--- config.mk ---
export PLATFORM = ihp-sg13g2
export DESIGN_NAME = com_uart
export DESIGN_NICKNAME = d
export VERILOG_FILES = /design/src/rtl/com_uart.sv
export SDC_FILE = /design/constraint.sdc
export NUM_CORES = 1
export LEC_CHECK = 0
export ABC_CLOCK_PERIOD_IN_PS = 1300
export BUFFER_PORTS_ARGS = -buffer_cell sg13g2_buf_2
export CAP_MARGIN = 15
export CORE_UTILIZATION = 61
export CTS_BUF_LIST = sg13g2_buf_4
export DETAILED_ROUTE_END_ITERATION = 12
export PLACE_DENSITY_LB_ADDON = 0.12
export SYNTH_ARGS = -nofsm -noshare
export SYNTH_HDL_FRONTEND = slang
export SYNTH_SLANG_ARGS = --single-unit
--- constraint.sdc ---
create_clock -name clk50M -period 1.3 [get_ports clk50M]
set_input_delay 0.195 -clock clk50M [delete_from_list [all_inputs] [get_ports clk50M]]
set_output_delay 0.195 -clock clk50M [all_outputs]
set_load 0.1 [all_outputs]
--- src/rtl/com_uart.sv ---
// com_uart: 8N1 UART endpoint behind the memory controller COM port (data 0x1FD003F8, status 0x1FD003FC).
// Define COM_RX_OVERRUN_EN to add the rx_overrun flag; without it overrun is silent.
module com_uart #(
    parameter int unsigned CLKS_PER_BIT = 434
) (
    input  logic       clk50M,
    input  logic       rst,
    input  logic [7:0] tx_data,
    input  logic       tx_start,
    output logic       tx_ready,
    output logic [7:0] rx_data,
    output logic       rx_ready,
    input  logic       rx_ack,
`ifdef COM_RX_OVERRUN_EN
    output logic       rx_overrun,
`endif
    input  logic       uart_rxd,
    output logic       uart_txd
);

    localparam int unsigned CNT_W = $clog2(CLKS_PER_BIT);
    localparam logic [CNT_W-1:0] LAST_CNT = CNT_W'(CLKS_PER_BIT - 1);
    localparam logic [CNT_W-1:0] HALF_CNT = CNT_W'(CLKS_PER_BIT / 2);

    typedef enum logic [1:0] {
        ST_IDLE,
        ST_START,
        ST_DATA,
        ST_STOP
    } state_e;

    state_e             tx_state_q, tx_state_d;
    logic [CNT_W-1:0]   tx_cnt_q, tx_cnt_d;
    logic [2:0]         tx_bit_q, tx_bit_d;
    logic [7:0]         tx_shift_q, tx_shift_d;
    logic               txd_q, txd_d;
    logic               tx_ready_q, tx_ready_d;

    logic               rxd_meta_q, rxd_sync_q;
    state_e             rx_state_q, rx_state_d;
    logic [CNT_W-1:0]   rx_cnt_q, rx_cnt_d;
    logic [2:0]         rx_bit_q, rx_bit_d;
    logic [7:0]         rx_shift_q, rx_shift_d;
    logic               rx_ferr_q, rx_ferr_d;
    logic [7:0]         rx_data_q, rx_data_d;
    logic               rx_ready_q, rx_ready_d;
    logic               rx_done_c;

    logic tx_bit_end;
    logic rx_bit_end;

    assign tx_bit_end = (tx_cnt_q == LAST_CNT);
    assign rx_bit_end = (rx_cnt_q == LAST_CNT);

    // Transmitter: latch byte in IDLE, then start, 8 data bits LSB first, stop.
    always_comb begin
        tx_state_d = tx_state_q;
        tx_cnt_d   = tx_cnt_q;
        tx_bit_d   = tx_bit_q;
        tx_shift_d = tx_shift_q;
        txd_d      = txd_q;
        tx_ready_d = tx_ready_q;
        case (tx_state_q)
            ST_IDLE: begin
                if (tx_start) begin
                    tx_shift_d = tx_data;
                    tx_cnt_d   = '0;
                    tx_bit_d   = '0;
                    txd_d      = 1'b0;
                    tx_ready_d = 1'b0;
                    tx_state_d = ST_START;
                end
            end
            ST_START: begin
                if (tx_bit_end) begin
                    tx_cnt_d   = '0;
                    txd_d      = tx_shift_q[0];
                    tx_state_d = ST_DATA;
                end else begin
                    tx_cnt_d = tx_cnt_q + CNT_W'(1);
                end
            end
            ST_DATA: begin
                if (tx_bit_end) begin
                    tx_cnt_d = '0;
                    if (tx_bit_q == 3'd7) begin
                        txd_d      = 1'b1;
                        tx_state_d = ST_STOP;
                    end else begin
                        tx_bit_d   = tx_bit_q + 3'd1;
                        tx_shift_d = {1'b0, tx_shift_q[7:1]};
                        txd_d      = tx_shift_q[1];
                    end
                end else begin
                    tx_cnt_d = tx_cnt_q + CNT_W'(1);
                end
            end
            ST_STOP: begin
                if (tx_bit_end) begin
                    tx_cnt_d   = '0;
                    tx_ready_d = 1'b1;
                    tx_state_d = ST_IDLE;
                end else begin
                    tx_cnt_d = tx_cnt_q + CNT_W'(1);
                end
            end
            default: begin
                txd_d      = 1'b1;
                tx_ready_d = 1'b1;
                tx_state_d = ST_IDLE;
            end
        endcase
    end

    // Receiver: mid-bit sampling on the synchronised line; a completed byte beats a same-edge ack.
    always_comb begin
        rx_state_d = rx_state_q;
        rx_cnt_d   = rx_cnt_q;
        rx_bit_d   = rx_bit_q;
        rx_shift_d = rx_shift_q;
        rx_ferr_d  = rx_ferr_q;
        rx_data_d  = rx_data_q;
        rx_ready_d = rx_ready_q;
        rx_done_c  = 1'b0;
        if (rx_ack && rx_ready_q) begin
            rx_ready_d = 1'b0;
        end
        case (rx_state_q)
            ST_IDLE: begin
                if (!rxd_sync_q) begin
                    rx_cnt_d   = '0;
                    rx_state_d = ST_START;
                end
            end
            ST_START: begin
                if (rx_cnt_q == HALF_CNT) begin
                    rx_cnt_d   = '0;
                    rx_bit_d   = '0;
                    rx_state_d = rxd_sync_q ? ST_IDLE : ST_DATA;
                end else begin
                    rx_cnt_d = rx_cnt_q + CNT_W'(1);
                end
            end
            ST_DATA: begin
                if (rx_bit_end) begin
                    rx_cnt_d   = '0;
                    rx_shift_d = {rxd_sync_q, rx_shift_q[7:1]};
                    rx_bit_d   = rx_bit_q + 3'd1;
                    if (rx_bit_q == 3'd7) begin
                        rx_state_d = ST_STOP;
                    end
                end else begin
                    rx_cnt_d = rx_cnt_q + CNT_W'(1);
                end
            end
            ST_STOP: begin
                if (rx_ferr_q) begin
                    // Framing error: byte already dropped, just wait for the line to idle.
                    if (rxd_sync_q) begin
                        rx_ferr_d  = 1'b0;
                        rx_state_d = ST_IDLE;
                    end
                end else if (rx_bit_end) begin
                    rx_cnt_d = '0;
                    if (rxd_sync_q) begin
                        rx_done_c  = 1'b1;
                        rx_data_d  = rx_shift_q;
                        rx_ready_d = 1'b1;
                        rx_state_d = ST_IDLE;
                    end else begin
                        rx_ferr_d = 1'b1;
                    end
                end else begin
                    rx_cnt_d = rx_cnt_q + CNT_W'(1);
                end
            end
            default: begin
                rx_ferr_d  = 1'b0;
                rx_state_d = ST_IDLE;
            end
        endcase
    end

`ifdef COM_RX_OVERRUN_EN
    logic rx_overrun_q, rx_overrun_d;

    // Sticky overrun: set when an unacked pending byte is overwritten, cleared with rx_ready.
    always_comb begin
        rx_overrun_d = rx_overrun_q;
        if (rx_ack && rx_ready_q) begin
            rx_overrun_d = 1'b0;
        end
        if (rx_done_c && rx_ready_q && !rx_ack) begin
            rx_overrun_d = 1'b1;
        end
    end

    always_ff @(posedge clk50M) begin
        if (rst) begin
            rx_overrun_q <= 1'b0;
        end else begin
            rx_overrun_q <= rx_overrun_d;
        end
    end

    assign rx_overrun = rx_overrun_q;
`endif

    always_ff @(posedge clk50M) begin
        if (rst) begin
            tx_state_q <= ST_IDLE;
            tx_cnt_q   <= '0;
            tx_bit_q   <= '0;
            tx_shift_q <= '0;
            txd_q      <= 1'b1;
            tx_ready_q <= 1'b1;
            rxd_meta_q <= 1'b1;
            rxd_sync_q <= 1'b1;
            rx_state_q <= ST_IDLE;
            rx_cnt_q   <= '0;
            rx_bit_q   <= '0;
            rx_shift_q <= '0;
            rx_ferr_q  <= 1'b0;
            rx_data_q  <= '0;
            rx_ready_q <= 1'b0;
        end else begin
            tx_state_q <= tx_state_d;
            tx_cnt_q   <= tx_cnt_d;
            tx_bit_q   <= tx_bit_d;
            tx_shift_q <= tx_shift_d;
            txd_q      <= txd_d;
            tx_ready_q <= tx_ready_d;
            rxd_meta_q <= uart_rxd;
            rxd_sync_q <= rxd_meta_q;
            rx_state_q <= rx_state_d;
            rx_cnt_q   <= rx_cnt_d;
            rx_bit_q   <= rx_bit_d;
            rx_shift_q <= rx_shift_d;
            rx_ferr_q  <= rx_ferr_d;
            rx_data_q  <= rx_data_d;
            rx_ready_q <= rx_ready_d;
        end
    end

    assign uart_txd = txd_q;
    assign tx_ready = tx_ready_q;
    assign rx_data  = rx_data_q;
    assign rx_ready = rx_ready_q;

endmodule

==> metrics.txt, run 1 <==
status=complete, but fails checks; worst vdd rail ir drop=5970 µV; # DRC=0; Mapped Cells=318; sequential share of the synthesized area=52.6%; complex-gate fraction of the synthesized area=8.89%; synth unique cells=33; startpoint types=flop; largest buffer count on any clock path=2; worst relative slew slack=86.4%; initial antenna violation count=0; Pwr Total=3.54 mW; Routed Antenna Nets=0; dpl hpwl=6390 µm; final wirelength=8530 µm; chip height=129 µm; Simple-Gate Fraction of Synth Area=26.7%; tap cell count=0; CTS root buf=buf_4; total gr overflow=0; Crit-path slowest cell=dfrbpq_1; Final Util=76.6%; required time of the critical path=1.44 ns; drt wl/cell=19.2 µm; Worst-Skew Late Latency=0.28 ns; Tot GR Track Use=7.74%; Clock Sinks=58; Final GP Congestion=0.487; first-pass GRT wire length=14200 µm; antenna cells=0; final hold viol count=0; top cell type's share of synthesized area=52.6%; FF+latch count, synth=58; yosys warns=1; top post-synthesis cells by area=dfrbpq_1 (53%), mux2_1 (5.7%), nor2_1 (4.8%); type of the worst min-delay path=input pin to flop; Leak Pwr=152 nW; most frequent cells in the layout=dfrbpq_1 (58), tiehi (58), nor2_1 (35), nand2_1 (34); pin count of the biggest net entering global routing=17; final setup fails=0; Max stage delay on crit path=0.21 ns; Mapped Area=5410 µm²; Worst Skew=0.00449 ns; syn_area_per_cell=17.0 µm²; Clk pin slew, worst setup/hold paths=0.04 ns; Crit Path Class=flop to flop; pwr dens=545 nW/µm²; RSZ-0062 raised after global routing=false; H-tree Lvls=4; largest area contributor in the netlist=dfrbpq_1; pins over their fanout limit=1; nets=453; initial drt markers=159; layout cell share with drive strength beyond 1=12.2%; final worst path period need=1.19 ns; Worst EP arrival=1.34 ns; Slew Limit Fails=0; largest family of logic cells by synthesized area=simple AND/OR/NAND/NOR gates; die area=16700 µm²; Area growth syn-to-layout=20.3%; setup TNS=0 ns; FP Rows=24; Vias=2444; mux cell area share after synthesis=5.70%; CTS tree=done; measured slew at the worst slew-check pin=0.341 ns; CP Max Fanout=7; DRT Pass-1 Iters=4; io pins=24; Vias/cell=5.50; Initial Util=63.7%; # Max-Cap Violations=0; cell breakdown of the critical path=nand2b_2 > nor4_2 > buf_2 > and2_1 > buf_8 > nand2_1 > a21oi_1; fin crit share=91.9%; vias in the first global route=2472; xor and xnor fraction of the mapped netlist area=3.49%; Chip Width=129 µm; Fmax achieved=837 MHz; PortBufs=23; failing checks=fanout limit; Num CTS Buffers=17; Core Area=8490 µm²; crit end category=flop
==> cell families (layout without fill, tap and decap cells) <==
kind of cell    count (synthesis)  after routing
other cells                     1             58
simple gates                  162            162
mux                            17             17
compound gates                 48             48
xor+xnor                       13             13
buf+inv                        19             88
flops                          58             58
==> worst paths after layout <==
| kind | from | end | depth (start not counted) | slack [ns] |
|---|---|---|---|---|
| hold / removal | rst | rx_ready | 2 | 0.09 |
| setup / recovery | rx_cnt_q[1] | rx_shift_q[3] | 7 | 0.11 |
| setup reg to reg | rx_cnt_q[1] | rx_shift_q[3] | 7 | 0.11 |
| hold reg to reg | rxd_meta_q | rxd_sync_q | 1 | 0.29 |
==> cells in the mapped netlist, drive strengths merged <==
master	instances
buf	12
nand3b	4
and2	13
xor2	10
mux2	17
tiehi	1
nand2b	11
a21o	2
nor2	36
nor3	17
a221oi	5
nor4	4
and4	1
o21ai	12
and3	3
or3	1
or4	2
nand2	35
inv	7
nor2b	7
xnor2	3
a21oi	26
a22oi	3
dfrbpq	58
nand3	14
or2	5
nand4	9
==> report_power, final <==
part           switching, mW  internal, mW
combinational          0.116        0.0616
clock                  0.420         0.487
sequential            0.0148          2.44
total                  0.551          2.99
==> registers in the layout, indices dropped and copies added, names as in the netlist, 2 cells and up <==
name	count
tx_state_q	2
rx_bit_q	3
rx_state_q	2
tx_shift_q	8
rx_data	8
rx_cnt_q	9
rx_shift_q	8
tx_bit_q	3
tx_cnt_q	9
==> per-layer routing <==
layer   global-route usage, %  routed length (µm)  vias to the layer above
Metal5                      0                   0                        -
Metal4                      0                 333                        0
Metal3                   11.6                3480                       57
Metal2                   20.4                4710                     1046
Metal1                      -                   -                     1341
==> cell type report <==
class	instances	area [µm²]
Timing Repair Buffer	58	495
Multi-Input combinational cell	240	2430
Sequential cell	58	2840
Fill cell	383	1990
Inverter	7	38.1
Tie cell	58	421
Clock buffer	17	247
Clock inverter	6	32.7
==> worst max-delay path, delay by kind of cell, from the launching register on <==
kind,cells,cell delay [ns]
buf+inv,2,0.26
simple gates,4,0.50
compound gates,1,0.09
flops,1,0.21
==> what timing repair did <==
item | CTS | global route
hold buffers | 0 | 0
endpoints found under the hold margin | 0 | 0
resized for setup | 0 | 4
setup buffers | 0 | 4
setup endpoints to repair | 0 | 24
==> through the flow <==
step | hold WS, ns | instance area, µm² | setup slack, ns | std cells
after floorplan | 0.266 | 5820 | 0.106 | 375
after global placement | 0.272 | 6180 | 0.0862 | 417
after detailed placement | 0.280 | 6180 | 0.0560 | 417
after CTS | 0.0738 | 6460 | 0.0361 | 440
after global routing | 0.0581 | 6500 | 0.000172 | 444
final | 0.0873 | 6500 | 0.106 | 444
No activity file was read; power rests on OpenSTA's default activity.
==> inputs of run 2 (changes only) <==
==> constraint.sdc (replaced) <==
create_clock -name clk50M -period 1.3 [get_ports clk50M]
set_input_delay 0.13 -clock clk50M [delete_from_list [all_inputs] [get_ports clk50M]]
set_output_delay 0.13 -clock clk50M [all_outputs]
set_load 0.1 [all_outputs]
==> run 2 against run 1 <==
  * The flow still finishes with violations (fanout limit)
  * Sequential share of layout area rose by 0.11 points
  * Global-route usage rose by 0.35 points
  * Cell count fell by 0.68%
  * Utilization fell by 0.19 points
  * Largest cell class unchanged
  * Highest routed layer unchanged
==> metrics.txt, run 2 (synthesis results as in run 1) <==
status=complete, but fails checks; failing checks=fanout limit; Chip Width=129 µm; Area growth syn-to-layout=20.0%; worst relative slew slack=88.0%; Placement Setup Slack=0.0507 ns; Core Area=8490 µm²; type of the worst min-delay path=input pin to flop; pwr dens=548 nW/µm²; Register-to-Register Path Depth=6; antenna cells=0; final hold viol count=0; most frequent cells in the layout=dfrbpq_1 (58), tiehi (58), nor2_1 (36), nand2_1 (34), buf_2 (27); area of the multi-input gates=2430 µm²; required time of the critical path=1.44 ns; tap cell count=0; io pins=24; Clock Sinks=58; initial drt markers=109; layout cell share with drive strength beyond 1=12.0%; pins over their fanout limit=1; pin count of the biggest net entering global routing=17; crit end category=flop; Num CTS Buffers=17; vias in the first global route=2537; biggest regs=rx_cnt_q: 9 flops, tx_cnt_q: 9 flops; final setup fails=0; H-tree Lvls=4; Vias=2482; Clk pin slew, worst setup/hold paths=0.04 ns; Routed Antenna Nets=0; PortBufs=23; largest buffer count on any clock path=2; # DRC=0; startpoint types=flop; fin crit share=95.5%; nets=450; Leak Pwr=148 nW; Vias/cell=5.63; measured slew at the worst slew-check pin=0.301 ns; CTS tree=done; Worst EP arrival=1.38 ns; dpl hpwl=6750 µm; total gr overflow=0; initial antenna violation count=0; drt wl/cell=20.5 µm; Reg area=2840 µm²; setup ws final=0.0581 ns; Fmax achieved=805 MHz; final worst path period need=1.24 ns; die area=16700 µm²; DRT Pass-1 Iters=4; worst vdd rail ir drop=6380 µV; Fillers=405; Final GP Congestion=0.488; Hold Path Depth=3; Worst Skew=0.0103 ns; chip height=129 µm; final wirelength=9040 µm; CP Max Fanout=7; Crit Path Class=flop to flop; setup TNS=0 ns; # Max-Cap Violations=0; Slew Limit Fails=0; Initial Util=63.7%; Hold Slack=0.0352 ns; first-pass GRT wire length=14900 µm; CTS root buf=buf_4; FP Rows=24; Tot GR Track Use=8.09%; Worst-Skew Late Latency=0.28 ns
==> run 2: critical path, stage by stage, from the launching register on <==
cell and delay [ns]:
dfrbpq_1 0.22, nand4_1 0.23, or4_1 0.25, a21oi_2 0.11, buf_2 0.14, nor2_1 0.05, nor3_1 0.10
==> run 2: what timing repair did <==
item | 4_1_cts | 5_1_grt
gates resized for setup | 0 | 3
endpoints found under the setup margin | 0 | 22
hold endpoints to repair | 0 | 1
setup buffers | 0 | 2
hold buffers | 0 | 1
==> run 2: layer usage <==
layer   vias to the layer above  GRT usage [%]  wire length, µm
Metal5                        -              0                0
Metal1                     1336              -                -
Metal3                       46           11.4             3520
Metal4                        0              0              155
Metal2                     1100           22.3             5360
==> run 2: through the flow <==
step | cell area, µm² | power (mW) | utilization, % | cells
floorplan | 5820 | 2.61 | - | 375
global placement | 6170 | 2.65 | 72.6 | 415
detailed placement | 6170 | 2.66 | 72.6 | 415
CTS | 6440 | 3.57 | 75.9 | 438
global route | 6490 | 3.68 | 76.4 | 441
finish | 6490 | 3.56 | 76.4 | 441
==> run 2: final cells by class <==
class | count | area share, %
Sequential cell | 58 | 43.8
Multi-Input combinational cell | 240 | 37.4
Timing Repair Buffer | 55 | 7.41
Tie cell | 58 | 6.49
Clock buffer | 17 | 3.80
Inverter | 7 | 0.587
Clock inverter | 6 | 0.503
==> run 2: final timing paths <==
| path | startpoint | endpoint | slack, ns |
|---|---|---|---|
| max | tx_cnt_q[7] | tx_shift_q[1] | 0.06 |
| min | tx_data[7] | tx_shift_q[7] | 0.04 |
| max reg2reg | tx_cnt_q[7] | tx_shift_q[1] | 0.06 |
| min reg2reg | rxd_meta_q | rxd_sync_q | 0.28 |
==> run 2: where the power goes <==
part	internal [mW]	switching (mW)	total (mW)
Sequential	2.44	0.0155	2.46
Clock	0.488	0.431	0.919
Combinational	0.0628	0.117	0.180
